## config.mk

```make
export PLATFORM = asap7
export DESIGN_NAME = rtoc_write_scheduler
export DESIGN_NICKNAME = d
export VERILOG_FILES = /design/src/rtl/rtoc_ctrl_pkg.sv /design/src/rtl/rtoc_rr_arbiter.sv /design/src/rtl/rtoc_write_scheduler.sv
export SDC_FILE = /design/constraint.sdc
export NUM_CORES = 1
export LEC_CHECK = 0
export BUFFER_PORTS_ARGS = -buffer_cell BUFx2_ASAP7_75t_R
export CAP_MARGIN = 40
export CORE_AREA = 1 1 21.7 21.9
export CORNER = TC
export DETAILED_ROUTE_END_ITERATION = 8
export DIE_AREA = 0 0 22.7 22.9
export PLACE_DENSITY_LB_ADDON = 0.3
export SLEW_MARGIN = 20
export SYNTH_ARGS = -nofsm -noshare
export SYNTH_HDL_FRONTEND = slang
export SYNTH_HIERARCHICAL = 1
export SYNTH_MINIMUM_KEEP_SIZE = 0
export SYNTH_SLANG_ARGS = --single-unit
```

## constraint.sdc

```tcl
# times in ps, capacitances in fF
create_clock -name clk -period 484 [get_ports clk]
set_input_delay 24.2 -clock clk [delete_from_list [all_inputs] [get_ports clk]]
set_output_delay 24.2 -clock clk [all_outputs]
set_load 1 [all_outputs]
```

## src/rtl/rtoc_ctrl_pkg.sv

```systemverilog
// rtoc_ctrl_pkg: shared state type and word layout for the RTOC write scheduler
package rtoc_ctrl_pkg;
  typedef enum logic [1:0] {STOPPED, RUNNING, FLUSHING} rtoc_state_t;
  localparam int RTOC_WORD_W = 128;
  localparam int RTOC_TS_MSB = 127;
  localparam int RTOC_TS_LSB = 64;
endpackage

```

## src/rtl/rtoc_rr_arbiter.sv

```systemverilog
// rtoc_rr_arbiter: combinational round-robin pick of the first set req at or above ptr, with wrap-around
module rtoc_rr_arbiter #(
  parameter int NUM_REQ = 4,
  localparam int IW = $clog2(NUM_REQ)
) (
  input  logic [NUM_REQ-1:0] req,
  input  logic [IW-1:0]      ptr,
  input  logic               en,
  output logic [NUM_REQ-1:0] grant,
  output logic [IW-1:0]      grant_idx,
  output logic               grant_valid
);
  always_comb begin
    grant_idx = '0;
    grant_valid = 1'b0;
    for (int k = NUM_REQ - 1; k >= 0; k--) begin
      if (en && req[(int'(ptr) + k) % NUM_REQ]) begin
        grant_idx = IW'((int'(ptr) + k) % NUM_REQ);
        grant_valid = 1'b1;
      end
    end
    grant = grant_valid ? NUM_REQ'(1) << grant_idx : '0;
  end
endmodule

```

## src/rtl/rtoc_write_scheduler.sv

```systemverilog
// rtoc_write_scheduler: round-robin FIFO write-port arbiter plus run/stop/flush sequencer for one RTOC core
module rtoc_write_scheduler
  import rtoc_ctrl_pkg::*;
#(
  parameter int NUM_REQ = 4,
  parameter int FLUSH_CYCLES = 4,
  localparam int IW = $clog2(NUM_REQ),
  localparam int CW = $clog2(FLUSH_CYCLES + 1)
) (
  input  logic                           clk,
  input  logic                           reset,
  input  logic [NUM_REQ-1:0]             req_valid,
  input  logic [RTOC_WORD_W*NUM_REQ-1:0] req_data,
  output logic [NUM_REQ-1:0]             req_ready,
  input  logic                           start_cmd,
  input  logic                           stop_cmd,
  input  logic                           flush_cmd,
  input  logic                           core_full,
  output logic                           core_write,
  output logic [RTOC_WORD_W-1:0]         core_din,
  output logic                           core_flush,
  output logic                           core_auto_start,
  output logic                           busy,
  output logic [IW-1:0]                  grant_id
);
  rtoc_state_t state, state_n;
  logic [CW-1:0] cnt, cnt_n;
  logic [IW-1:0] ptr, g;
  logic gv, eligible;
  assign eligible = state != FLUSHING && !flush_cmd && !core_full;
  assign busy = state == FLUSHING;
  rtoc_rr_arbiter #(.NUM_REQ(NUM_REQ)) u_arb (
    .req(req_valid),
    .ptr(ptr),
    .en(eligible),
    .grant(req_ready),
    .grant_idx(g),
    .grant_valid(gv)
  );
  always_comb begin
    state_n = flush_cmd ? FLUSHING
            : state == FLUSHING ? (cnt == '0 ? STOPPED : FLUSHING)
            : stop_cmd ? STOPPED
            : start_cmd ? RUNNING
            : state;
    cnt_n = flush_cmd ? CW'(FLUSH_CYCLES - 1) : state == FLUSHING ? cnt - 1'b1 : cnt;
  end
  always_ff @(posedge clk) begin
    if (reset) begin
      state <= STOPPED;
      cnt <= '0;
      ptr <= '0;
      core_write <= 1'b0;
      core_din <= '0;
      core_flush <= 1'b0;
      core_auto_start <= 1'b0;
      grant_id <= '0;
    end else begin
      state <= state_n;
      cnt <= cnt_n;
      core_flush <= state_n == FLUSHING;
      core_auto_start <= state_n == RUNNING;
      core_write <= gv;
      if (gv) begin
        ptr <= g == IW'(NUM_REQ - 1) ? '0 : g + 1'b1;
        core_din <= req_data[g*RTOC_WORD_W +: RTOC_WORD_W];
        grant_id <= g;
      end
    end
  end
endmodule
```

---- Word-level counts from Yosys, hierarchy flattened ----
Index checks and enable logic that the tools add are counted.
word-level totals
  output and inout port bits .............. 138
  word-level logic and storage cells ...... 70
  register bits after elaboration ......... 140
  input port bits ......................... 522
cells by class
  reduce and logical (&&, ||, !) cells .... 14
  shift-type cells ........................ 2
  equality and inequality tests ........... 5
  bitwise gates (word level) .............. 3
  multiplexer cells ....................... 28
  add/subtract/negate cells ............... 5
  order comparisons ....................... 4
operators with widths
  operator             number
  $shiftx 512x10->128  1
  $mux 2               12
  $lt 3x4->1 const B   3
  $mux 1               11
  $bmux 1 s2           4
  $reduce_or 2->1      4
  $eq 2x2->1 const B   3
  $logic_and 1x1->1    6
  $add 2x1->2 const B  2
  $add 2x2->2 const B  2
  $mux 4               1
  $shl 1x2->4 const A  1
  $and 1x1->1 const A  3
  $logic_not 3->1      1
  $lt 2x3->1 const B   1
  $sub 3x1->3 const B  1
  $eq 2x1->1 const B   1
  $logic_not 1->1      2
  $ne 2x2->1 const B   1
  $reduce_bool 2->1    1

---- Logic depth before layout (Yosys ltp) ----
Gate-level depths: netlist (run 1).
  depth after elaboration ................. 13
  depth in mapped cells ................... 18
  mapped depth without buffers ............ 14

---- Hierarchy ----
Netlist (run 1), hierarchy kept.
by module, submodules not included
  module                area an instance (um2)  cells each  seq. area each (um2)  times used
  rtoc_write_scheduler  155.554                 1,448       40.824                1
  rtoc_rr_arbiter       4.082                   39          0.000                 1

---- Least setup slack after synthesis (run 1) ----
No wires, ideal clock.
  path type ............................... register -> register
  start ................................... reg state[1]
  end ..................................... reg core_din[42]
  library setup time ...................... 20.1 ps
  cell stages (with the launch flop) ...... 18
  arrival ................................. 435.7 ps
  path slack .............................. 28.2 ps
  path buffers ............................ 5
  required time ........................... 463.9 ps
  clock period less this slack ............ 455.8 ps
  cell sequence ........................... DFFHQNx1 > INVx1 > NAND2x1 > INVx1 > OR3x1 > INVx1 > AND2x2 > OA21x2 > OAI21x1 > AO21x1 > AO21x1 > BUFx6f > BUFx6f > BUFx6f > BUFx3 > BUFx2 > OA211x2 > NOR2x2
between the ends
  longest elaborated chain between the ends .. 9
  elaborated cells on any way between the ends .. 16
  those cells by class .................... eq/ne: 1; shift: 1; mux: 8; reduce/logical: 6
RTL lines
  element                            line                        RTL
  start: declaration                 rtoc_write_scheduler.sv:26  rtoc_state_t state, state_n;
  start signal: assignment           rtoc_write_scheduler.sv:59  state <= state_n;
  $ne 2x2->1 *                       rtoc_write_scheduler.sv:30  assign eligible = state != FLUSHING && !flush_cmd && !core_full;
  $logic_and 1x1->1 * (2 in series)  rtoc_write_scheduler.sv:30
  named net eligible                 rtoc_write_scheduler.sv:29  logic gv, eligible;
  $logic_and 1x1->1                  rtoc_rr_arbiter.sv:17       if (en && req[(int'(ptr) + k) % NUM_REQ]) begin
  $mux 2 (3 in series)               rtoc_rr_arbiter.sv:17
  $mux 2 *                           rtoc_rr_arbiter.sv:17
  named net g[0]                     rtoc_write_scheduler.sv:28  logic [IW-1:0] ptr, g;
  $shiftx 512x10->128 *              rtoc_write_scheduler.sv:66  core_din <= req_data[g*RTOC_WORD_W +: RTOC_WORD_W];
  end signal: assignment             rtoc_write_scheduler.sv:66
  end: declaration                   rtoc_write_scheduler.sv:20  output logic [RTOC_WORD_W-1:0] core_din,
Mark *: on every way through the listed nets, which the timed path passes. The rest lies on a longest branch.
A chain may end at the register's enable or synchronous reset.

---- Final worst setup path (run 1) ----
  start ................................... reg state[0]
  end ..................................... reg core_din[46]
The elaborated chain is that of the path after synthesis.

==> impl_metrics.toml, run 1 <==
[job]
maxCapViolCount = 0

[final_layout]
area_delta_synth_final_pct = 68.8
drive_above_1_share_pct = 64.0
antennaDiodeCount = 0
final.fill_count = 1919
nets = 3333
utilization_pct = 62.8

[clock_tree]
cts_tree = "built"
cts_sinks = 140
cts_made_buffers = 17
insertion_delay_ps = 95
ctsHtreeMaxLevel = 4
root_buffer = "BUFx4"
clkTransAtPathRegs_ps = 17
cts_buffer_depth = 2

[route]
avgViaCountPerCell = 6.49
drcViolationCount = 0
drtPass1Iterations = 4
wl_m4_um = 956
dr_wl_m3_um = 3090
wl_um = 6490
drt_iter0_drc = 443
ant_nets = 0
wl_per_cell_um = 2.18
m2Wirelength_um = 1950
num_vias = 19340

[floorplan]
core_um2 = 429
die_area_um2 = 520
chipWidth_um = 22.7
die_h_um = 22.9
start_util_pct = 37.2
row_count = 77
io_pins = 660

[place]
place_hpwl_um = 4310
gp_congestion = 0.588
io_buffers = 659

[status]
outcome = "finished, final reports clean"

[timing]
rsz0062_at_grt = "yes"
finalMaxSlewViolations = 0
finalHoldViolations = 0
worst_slew_pin_slew_ps = 120
setup_violations = 0
slew_headroom_pct = 62.4
fin_tns_setup_ps = 0
min_period_ps = 481
fmax_ghz = 2.08
period_share_pct = 99.4
skew_ps = 9.14

[power]
powerDensity_nw_per_um2 = 4620
switching_power_uw = 365
power_frac_comb_pct = 36.0
swShare_pct = 29.3
peakVddDrop_mv = 3.31
leakage_uw = 0.268
internal_power_uw = 879
p_clk_share_pct = 32.6
pwr-share-seq_pct = 31.5

[yosys]
async_flop_share_pct = 0
synth_area_leaders = "DFFHQNx1 (26%), NAND2x1 (14%), AO221x1 (11%), INVx1 (11%), OA211x2 (9.7%)"
yosysTopAreaCellShare_pct = 25.6
synth_most_common_cell = "INVx1"
yosysUniqueCellTypes = 28
ys_ff_latch = 140
synth.avg_cell_area_um2 = 0.107
synth_commonest_cells = "INVx1 (401), NAND2x1 (259), DFFHQNx1 (140)"
yosysTopAreaCell = "DFFHQNx1"
yosys_most_used_dff = "DFFHQNx1"
ys_warn_count = 33
synth_cells = 1487
syn-num-nets = 2009
synth_area_um2 = 160
ys_seq_area_share_pct = 25.6

[worst_setup_path]
path_class = "register to register"
critPathRequiredTime_ps = 563
worstSetupStartpointType = "register"
cp-end-kind = "register"
r2r_end = "core_din[46]"
crit_arrival_ps = 560
r2r_cells = 16
worst-r2r-setup-slack_ps = 3
critPathMaxFanout = 12
r2r_start = "state[0]"

[min_path]
whs_endpoint = "core_din[58]"
holdCritPathClass = "input port to register"
min_from = "req_data[442]"
min_path_cells = 6

[global_routing]
grt_max_degree = 66
grt_pass1_wl_um = 8600
grt_usage_pct = 13.1
grt_overflow = 0
grt_pass1_vias = 17103
-- power groups by stage --
stage | Clock, uW | Combinational [uW] | Sequential (uW)
detailed placement | 0 | 334 | 402
CTS | 406 | 390 | 391
finish | 405 | 448 | 392
floorplan | 0 | 212 | 399
global placement | 0 | 333 | 402
global route | 419 | 465 | 392
-- critical path, stage by stage, from the launching register on --
cell and delay [ps]:
DFFHQNx1 68, NAND2x1 28, INVx2 13, OR3x1 33, INVx2 17, AND2x4 22
OA21x2 22, OAI21x1 15, AO21x1 24, AO21x2 37, BUFx6f 28, BUFx16f 22
BUFx12f 30, OA21x2 24, AO221x1 34, NOR2x2 11, BUFx3 17
-- layout by cell type (no fill, tap or decap), types with 5 or more instances in the layout --
master / count
NAND2x1: 251
OA21x2: 133
BUFx2: 1345
AO221x1: 124
BUFx3: 27
AND2x2: 9
BUFx6f: 29
OA211x2: 133
BUFx12f: 11
NOR2x2: 55
NAND2x2: 8
AO21x1: 8
DFFHQNx1: 140
BUFx10: 20
NOR2x1: 72
INVx1: 397
XNOR2x2: 5
AOI211x1: 6
INVx3: 5
-- per-stage QoR --
stage	hold WS, ps	worst slack, ps	power [uW]	cells	instance area (um^2)
after CTS	-30.0	2.03	1190	2719	247
after floorplan	32.3	28.2	611	1487	160
after global routing	-0.0392	-7.36	1280	2978	269
after global placement	59.1	26.5	735	2233	208
after detailed placement	59.4	21.9	736	2233	208
final	5.86	2.95	1240	2978	269
-- timing repair --
| item | 4_1_cts | 5_1_grt |
|---|---|---|
| resized for setup | 3 | 70 |
| endpoints found under the setup margin | 4 | 73 |
| hold endpoints to repair | 137 | 113 |
| cloned | 0 | 13 |
| hold buffers | 454 | 243 |
| pin swaps | 0 | 19 |
| setup buffers | 1 | 5 |
-- state kept, by name, indices dropped and copies added (netlist names) --
name / flops
grant_id: 2
core_flush: 1
ptr: 2
core_din: 128
cnt: 3
core_write: 1
state: 2
core_auto_start: 1
-- routing by layer --
layer	share of wire (%)	up-vias	global-route usage (%)
M7	0.046	-	0.0641
M6	0.046	2	0
M5	7.5	6	6.79
M4	15	490	6.39
M3	48	1819	25.0
M2	30	9600	26.4
M1	-	7423	-
-- worst max path at each step --
stage	startpoint	endpoint	cells after the start	slack [ps]
2_1_floorplan	state[1]	core_din[42]	17	28
3_3_place_gp	state[1]	core_din[97]	15	27
3_5_place_dp	state[1]	core_din[3]	15	22
4_1_cts	state[1]	req_ready[1]	13	2
5_1_grt	state[0]	core_din[35]	16	-7
6_report	state[0]	core_din[46]	16	3
-- cell families after synthesis --
group / synth area share (%)
AOI/OAI and AO/OA: 31.3
xor gates and xnor gates: 0.502
buffers and inverters: 17.8
and+or+nand+nor: 24.9
DFF: 25.6
-- layout make-up --
type / instances / area (um^2) / area share (%)
inverter: 402 / 17.7 / 6.56
clock buffer: 24 / 5.41 / 2.01
sequential: 140 / 40.8 / 15.2
multi-input combinational: 830 / 91.0 / 33.8
tap: 154 / 4.49 / 1.67
clock inverter: 8 / 0.729 / 0.271
timing repair buffer: 1420 / 109 / 40.6
(Power assumes the default switching activity.)
==> run 2: changes to the inputs <==
- HOLD_SLACK_MARGIN: not set -> 10.0
==> run 2 against run 1 <==
The run now ends with negative hold slack unresolved. Combinational power is 11% higher. Critical path depth is 1 higher. Worst hold slack worse by 20 ps. Power is 4.0% higher. Clock power hardly changed. Register-to-register slack hardly changed. Sequential cell count stayed put. Non-clock buffer count is 313 higher. Maximum frequency is 0.27% higher. Die area stayed put.
==> impl_metrics.toml, run 2 (synthesis results as in run 1) <==
[timing]
finalMaxSlewViolations = 0
finalHoldViolations = 9
min_period_ps = 480
slew_headroom_pct = 59.6
worst_slew_pin_slew_ps = 129
setup_violations = 0
timing.hold.ws_ps = -13.8
worst_slack_ps = 4.23
rsz0062_at_grt = "yes"
fmax_ghz = 2.08
period_share_pct = 99.1
skew_ps = 7.87

[power]
p_clk_share_pct = 31.4
pwr-share-seq_pct = 30.3
power_frac_comb_pct = 38.4
leakage_uw = 0.287
swShare_pct = 29.7
switching_power_uw = 385
powerDensity_nw_per_um2 = 4450
peakVddDrop_mv = 2.58
internal_power_uw = 910

[final_layout]
multi_input_area_um2 = 91.0
top_register = "core_din"
mostFrequentLayoutCell = "BUFx2"
reg_top3 = "core_din: 128 flops, cnt: 3 flops"
antennaDiodeCount = 0
nets = 3646
final_cell_mix = "BUFx2 (1662), INVx1 (397), NAND2x1 (252)"
utilization_pct = 67.9
area_delta_synth_final_pct = 82.4
ff_latch_area_um2 = 40.8
drive_above_1_share_pct = 67.5
largest_register_ffs = 128
final.fill_count = 1614

[global_routing]
grt_max_degree = 66
grt_overflow = 0
grt_pass1_wl_um = 8640
grt_pass1_vias = 17206
grt_usage_pct = 13.1

[clock_tree]
ctsHtreeMaxLevel = 4
root_buffer = "BUFx4"
cts_sinks = 140
cts_buffer_depth = 2
insertion_delay_ps = 94
cts_tree = "built"
cts_made_buffers = 17
clkTransAtPathRegs_ps = 17

[worst_setup_path]
r2r_end = "core_din[70]"
cp-end-kind = "register"
critPathMaxFanout = 26
worst-r2r-setup-slack_ps = 4
path_class = "register to register"
crit_arrival_ps = 565
worstSetupStartpointType = "register"
crit_start = "state[0]"
r2r_start = "state[0]"
crit_end = "core_din[70]"
r2r_cells = 17
critPathRequiredTime_ps = 570

[status]
outcome = "finished, violations left"
violations = "negative hold slack"

[min_path]
holdCritPathClass = "input port to register"

[route]
wl_per_cell_um = 2.24
drtPass1Iterations = 6
wl_um = 7380
avgViaCountPerCell = 6.57
dr_wl_m3_um = 3580
wl_m4_um = 1270
drcViolationCount = 0
drt_iter0_drc = 542
num_vias = 21612
m2Wirelength_um = 1960
ant_nets = 0

[floorplan]
chipWidth_um = 22.7
core_um2 = 429
start_util_pct = 37.2
io_pins = 660
row_count = 77
die_h_um = 22.9
die_area_um2 = 520

[place]
gp_congestion = 0.588
place_hpwl_um = 4310
io_buffers = 659
pre_cts_ws_ps = 21.9

[job]
maxCapViolCount = 0
[run 2: cell count changes in the layout (fill, tap and decap cells not counted), moves of 2 or more]
cell / delta
BUFx2: +317
BUFx6f: -9
BUFx12f: -4
BUFx3: +4
BUFx10: +3
BUFx8: +2
[run 2: worst min path at each step]
stage	start	to	slack, ps	cells past startpoint
final	req_data[359]	core_din[103]	-14	5
after detailed placement	flush_cmd	cnt[2]	59	3
after global placement	flush_cmd	cnt[2]	59	3
after floorplan	flush_cmd	cnt[2]	32	2
after global routing	req_data[359]	core_din[103]	-21	5
after CTS	req_data[402]	core_din[18]	-31	4
[run 2: stage by stage]
step	hold WS [ps]	instance area, um^2	setup TNS, ps	std cells	total power (uW)
floorplan	32.3	160	0	1487	611
global placement	59.1	208	0	2233	735
detailed placement	59.4	208	0	2233	736
CTS	-30.6	247	0	2723	1190
global route	-21.0	291	-85.4	3291	1320
finish	-13.8	291	0	3291	1300
[run 2: per-layer routing]
| layer | up-vias | share of wire [%] | track usage [%] |
|---|---|---|---|
| M1 | 8049 | - | - |
| M6 | 2 | 0 | 0 |
| M5 | 2 | 7.8 | 7.17 |
| M7 | - | 0.027 | 0 |
| M3 | 2412 | 48 | 24.8 |
| M4 | 578 | 17 | 6.17 |
| M2 | 10569 | 27 | 26.8 |
[run 2: final cells by class]
cell class / count / share of cell area [%]
timing repair buffer: 1733 / 45.0
multi-input combinational: 830 / 31.2
sequential: 140 / 14.0
inverter: 402 / 6.07
clock buffer: 24 / 1.86
tap: 154 / 1.54
clock inverter: 8 / 0.250
[run 2: power groups by stage]
| stage | Clock, uW | Sequential (uW) | Combinational [uW] |
|---|---|---|---|
| finish | 406 | 392 | 497 |
| global route | 419 | 393 | 513 |
| CTS | 406 | 391 | 391 |
| detailed placement | 0 | 402 | 334 |
| global placement | 0 | 402 | 333 |
| floorplan | 0 | 399 | 212 |
[run 2: timing repair]
action                                  CTS  global route
resized for setup                         3            42
hold endpoints to repair                137           134
hold buffers                            458           549
cloned                                    0             8
setup buffers                             1            12
pin swaps                                 0            13
endpoints found under the setup margin    4            66
[run 2: worst max-delay path, cell delays in order, from the launching register on]
cell and delay [ps]:
DFFHQNx1 67, NAND2x1 28, INVx2 13, OR3x1 33
INVx2 17, AND2x4 22, OA21x2 22, OAI21x1 16
AO21x1 24, AO21x2 39, BUFx6f 31, BUFx10 33
NAND2x1 20, BUFx2 20, OA211x2 25, BUFx2 21
NOR2x2 9, BUFx2 19
==> run 3: changes to the inputs <==
- PLACE_DENSITY_LB_ADDON: 0.3 -> 0.08
==> run 3 against run 2 <==
Power decreased by 9.8%. Die area unchanged. Utilization decreased by 4.3 points. Combinational power decreased by 9.7%. The run now ends clean. Via count decreased by 11%. Global-route usage increased by 0.20 points. Setup slack improved by 7.6 ps. First-iteration DRC count decreased by 23%.
==> impl_metrics.toml, run 3 (synthesis results as in run 1) <==
[route]
m2Wirelength_um = 2010
top_layer_used = "M5"
drt_iter0_drc = 415
wl_m4_um = 917
num_vias = 19223
drcViolationCount = 0
avgViaCountPerCell = 6.24
ant_nets = 0
wl_per_cell_um = 2.05
drtPass1Iterations = 6
wl_um = 6310
dr_wl_m3_um = 2910

[final_layout]
reg_top3 = "core_din: 128 flops, cnt: 3 flops"
utilization_pct = 63.6
area_delta_synth_final_pct = 70.9
mostFrequentLayoutCell = "BUFx2"
fin_area_um2 = 273
top_register = "core_din"
drive_above_1_share_pct = 65.1
antennaDiodeCount = 0
largest_register_ffs = 128
nets = 3438
final_cell_mix = "BUFx2 (1476), INVx1 (397), NAND2x1 (254)"

[floorplan]
chipWidth_um = 22.7
io_pins = 660
die_h_um = 22.9
core_um2 = 429
start_util_pct = 37.2
die_area_um2 = 520
row_count = 77

[min_path]
whs_endpoint = "core_din[36]"
min_from = "req_data[420]"
holdCritPathClass = "input port to register"
min_path_cells = 6

[global_routing]
grt_overflow = 0
grt_usage_pct = 13.3
grt_pass1_vias = 17020
grt_pass1_wl_um = 8770
grt_max_degree = 72

[worst_setup_path]
r2r_cells = 19
crit_arrival_ps = 553
r2r_start = "state[1]"
path_class = "register to register"
cp-end-kind = "register"
critPathRequiredTime_ps = 565
r2r_end = "core_din[56]"
worstSetupStartpointType = "register"
worst-r2r-setup-slack_ps = 12
critPathMaxFanout = 13

[clock_tree]
cts_made_buffers = 17
cts_buffer_depth = 2
cts_sinks = 140
clkTransAtPathRegs_ps = 15
ctsHtreeMaxLevel = 4
cts_tree = "built"
insertion_delay_ps = 87
root_buffer = "BUFx4"

[timing]
finalMaxSlewViolations = 0
slew_headroom_pct = 28.6
setup_violations = 0
finalHoldViolations = 0
worst_slew_pin_slew_ps = 228
fmax_ghz = 2.12
min_period_ps = 472
skew_ps = 5.12
period_share_pct = 97.6
timing.hold.ws_ps = 11.9
fin_tns_setup_ps = 0
rsz0062_at_grt = "yes"

[power]
peakVddDrop_mv = 2.11
leakage_uw = 0.266
powerDensity_nw_per_um2 = 4280
finalPower_uw = 1170

[place]
io_buffers = 659
post_dp_cell_area_um2 = 207
gp_congestion = 0.590
place_hpwl_um = 4460

[job]
maxCapViolCount = 0

[status]
outcome = "finished, final reports clean"
==> run 3: how the worst max path moves through the flow <==
stage | cells past startpoint | to | startpoint | slack [ps]
floorplan | 17 | core_din[42] | state[1] | 28
global placement | 15 | core_din[32] | state[1] | 30
detailed placement | 15 | core_din[34] | state[1] | 25
CTS | 13 | req_ready[3] | state[1] | 2
global route | 18 | core_din[32] | state[1] | -2
finish | 19 | core_din[56] | state[1] | 12
==> run 3: per-layer routing <==
metal | GRT usage, % | vias up
M6 | 0 | 0
M5 | 7.35 | 0
M7 | 0 | -
M2 | 26.7 | 9675
M3 | 24.6 | 1482
M1 | - | 7629
M4 | 7.49 | 437
==> run 3: final cells by class <==
type,count,area [um^2]
fill,2435,156
timing repair buffer,1525,114
multi-input combinational,830,90.8
sequential,140,40.8
inverter,402,17.7
clock buffer,28,4.69
tap,154,4.49
==> run 3: through the flow <==
step | cells | setup slack, ps
final | 3079 | 11.8
after global routing | 3079 | -2.21
after CTS | 2718 | 2.00
after detailed placement | 2228 | 25.2
after global placement | 2228 | 30.0
after floorplan | 1487 | 28.2
==> run 3: critical path, cell delays in order (launching register included) <==
cell	delay, ps
DFFHQNx1	58
INVx2	14
NAND2x2	15
INVx2	11
OR3x1	32
INVx2	12
AND2x2	22
OA21x2	23
OAI21x1	15
AO21x1	25
AO21x2	32
BUFx3	25
BUFx6f	22
BUFx3	35
NAND2x1	19
BUFx2	20
OA211x2	26
BUFx2	23
NOR2x2	9
BUFx2	19
==> run 3: timing repair <==
| item | CTS | global route |
|---|---|---|
| pin swaps | 1 | 2 |
| endpoints found under the setup margin | 4 | 66 |
| endpoints found under the hold margin | 135 | 124 |
| cloned | 1 | 1 |
| gates resized for setup | 2 | 9 |
| setup buffers | 5 | 3 |
| hold buffers | 456 | 357 |
==> run 3: power breakdown <==
group | switching [uW] | internal (uW) | leakage, uW
Clock | 136 | 191 | 0.00670
Combinational | 188 | 261 | 0.228
Sequential | 13.6 | 378 | 0.0314
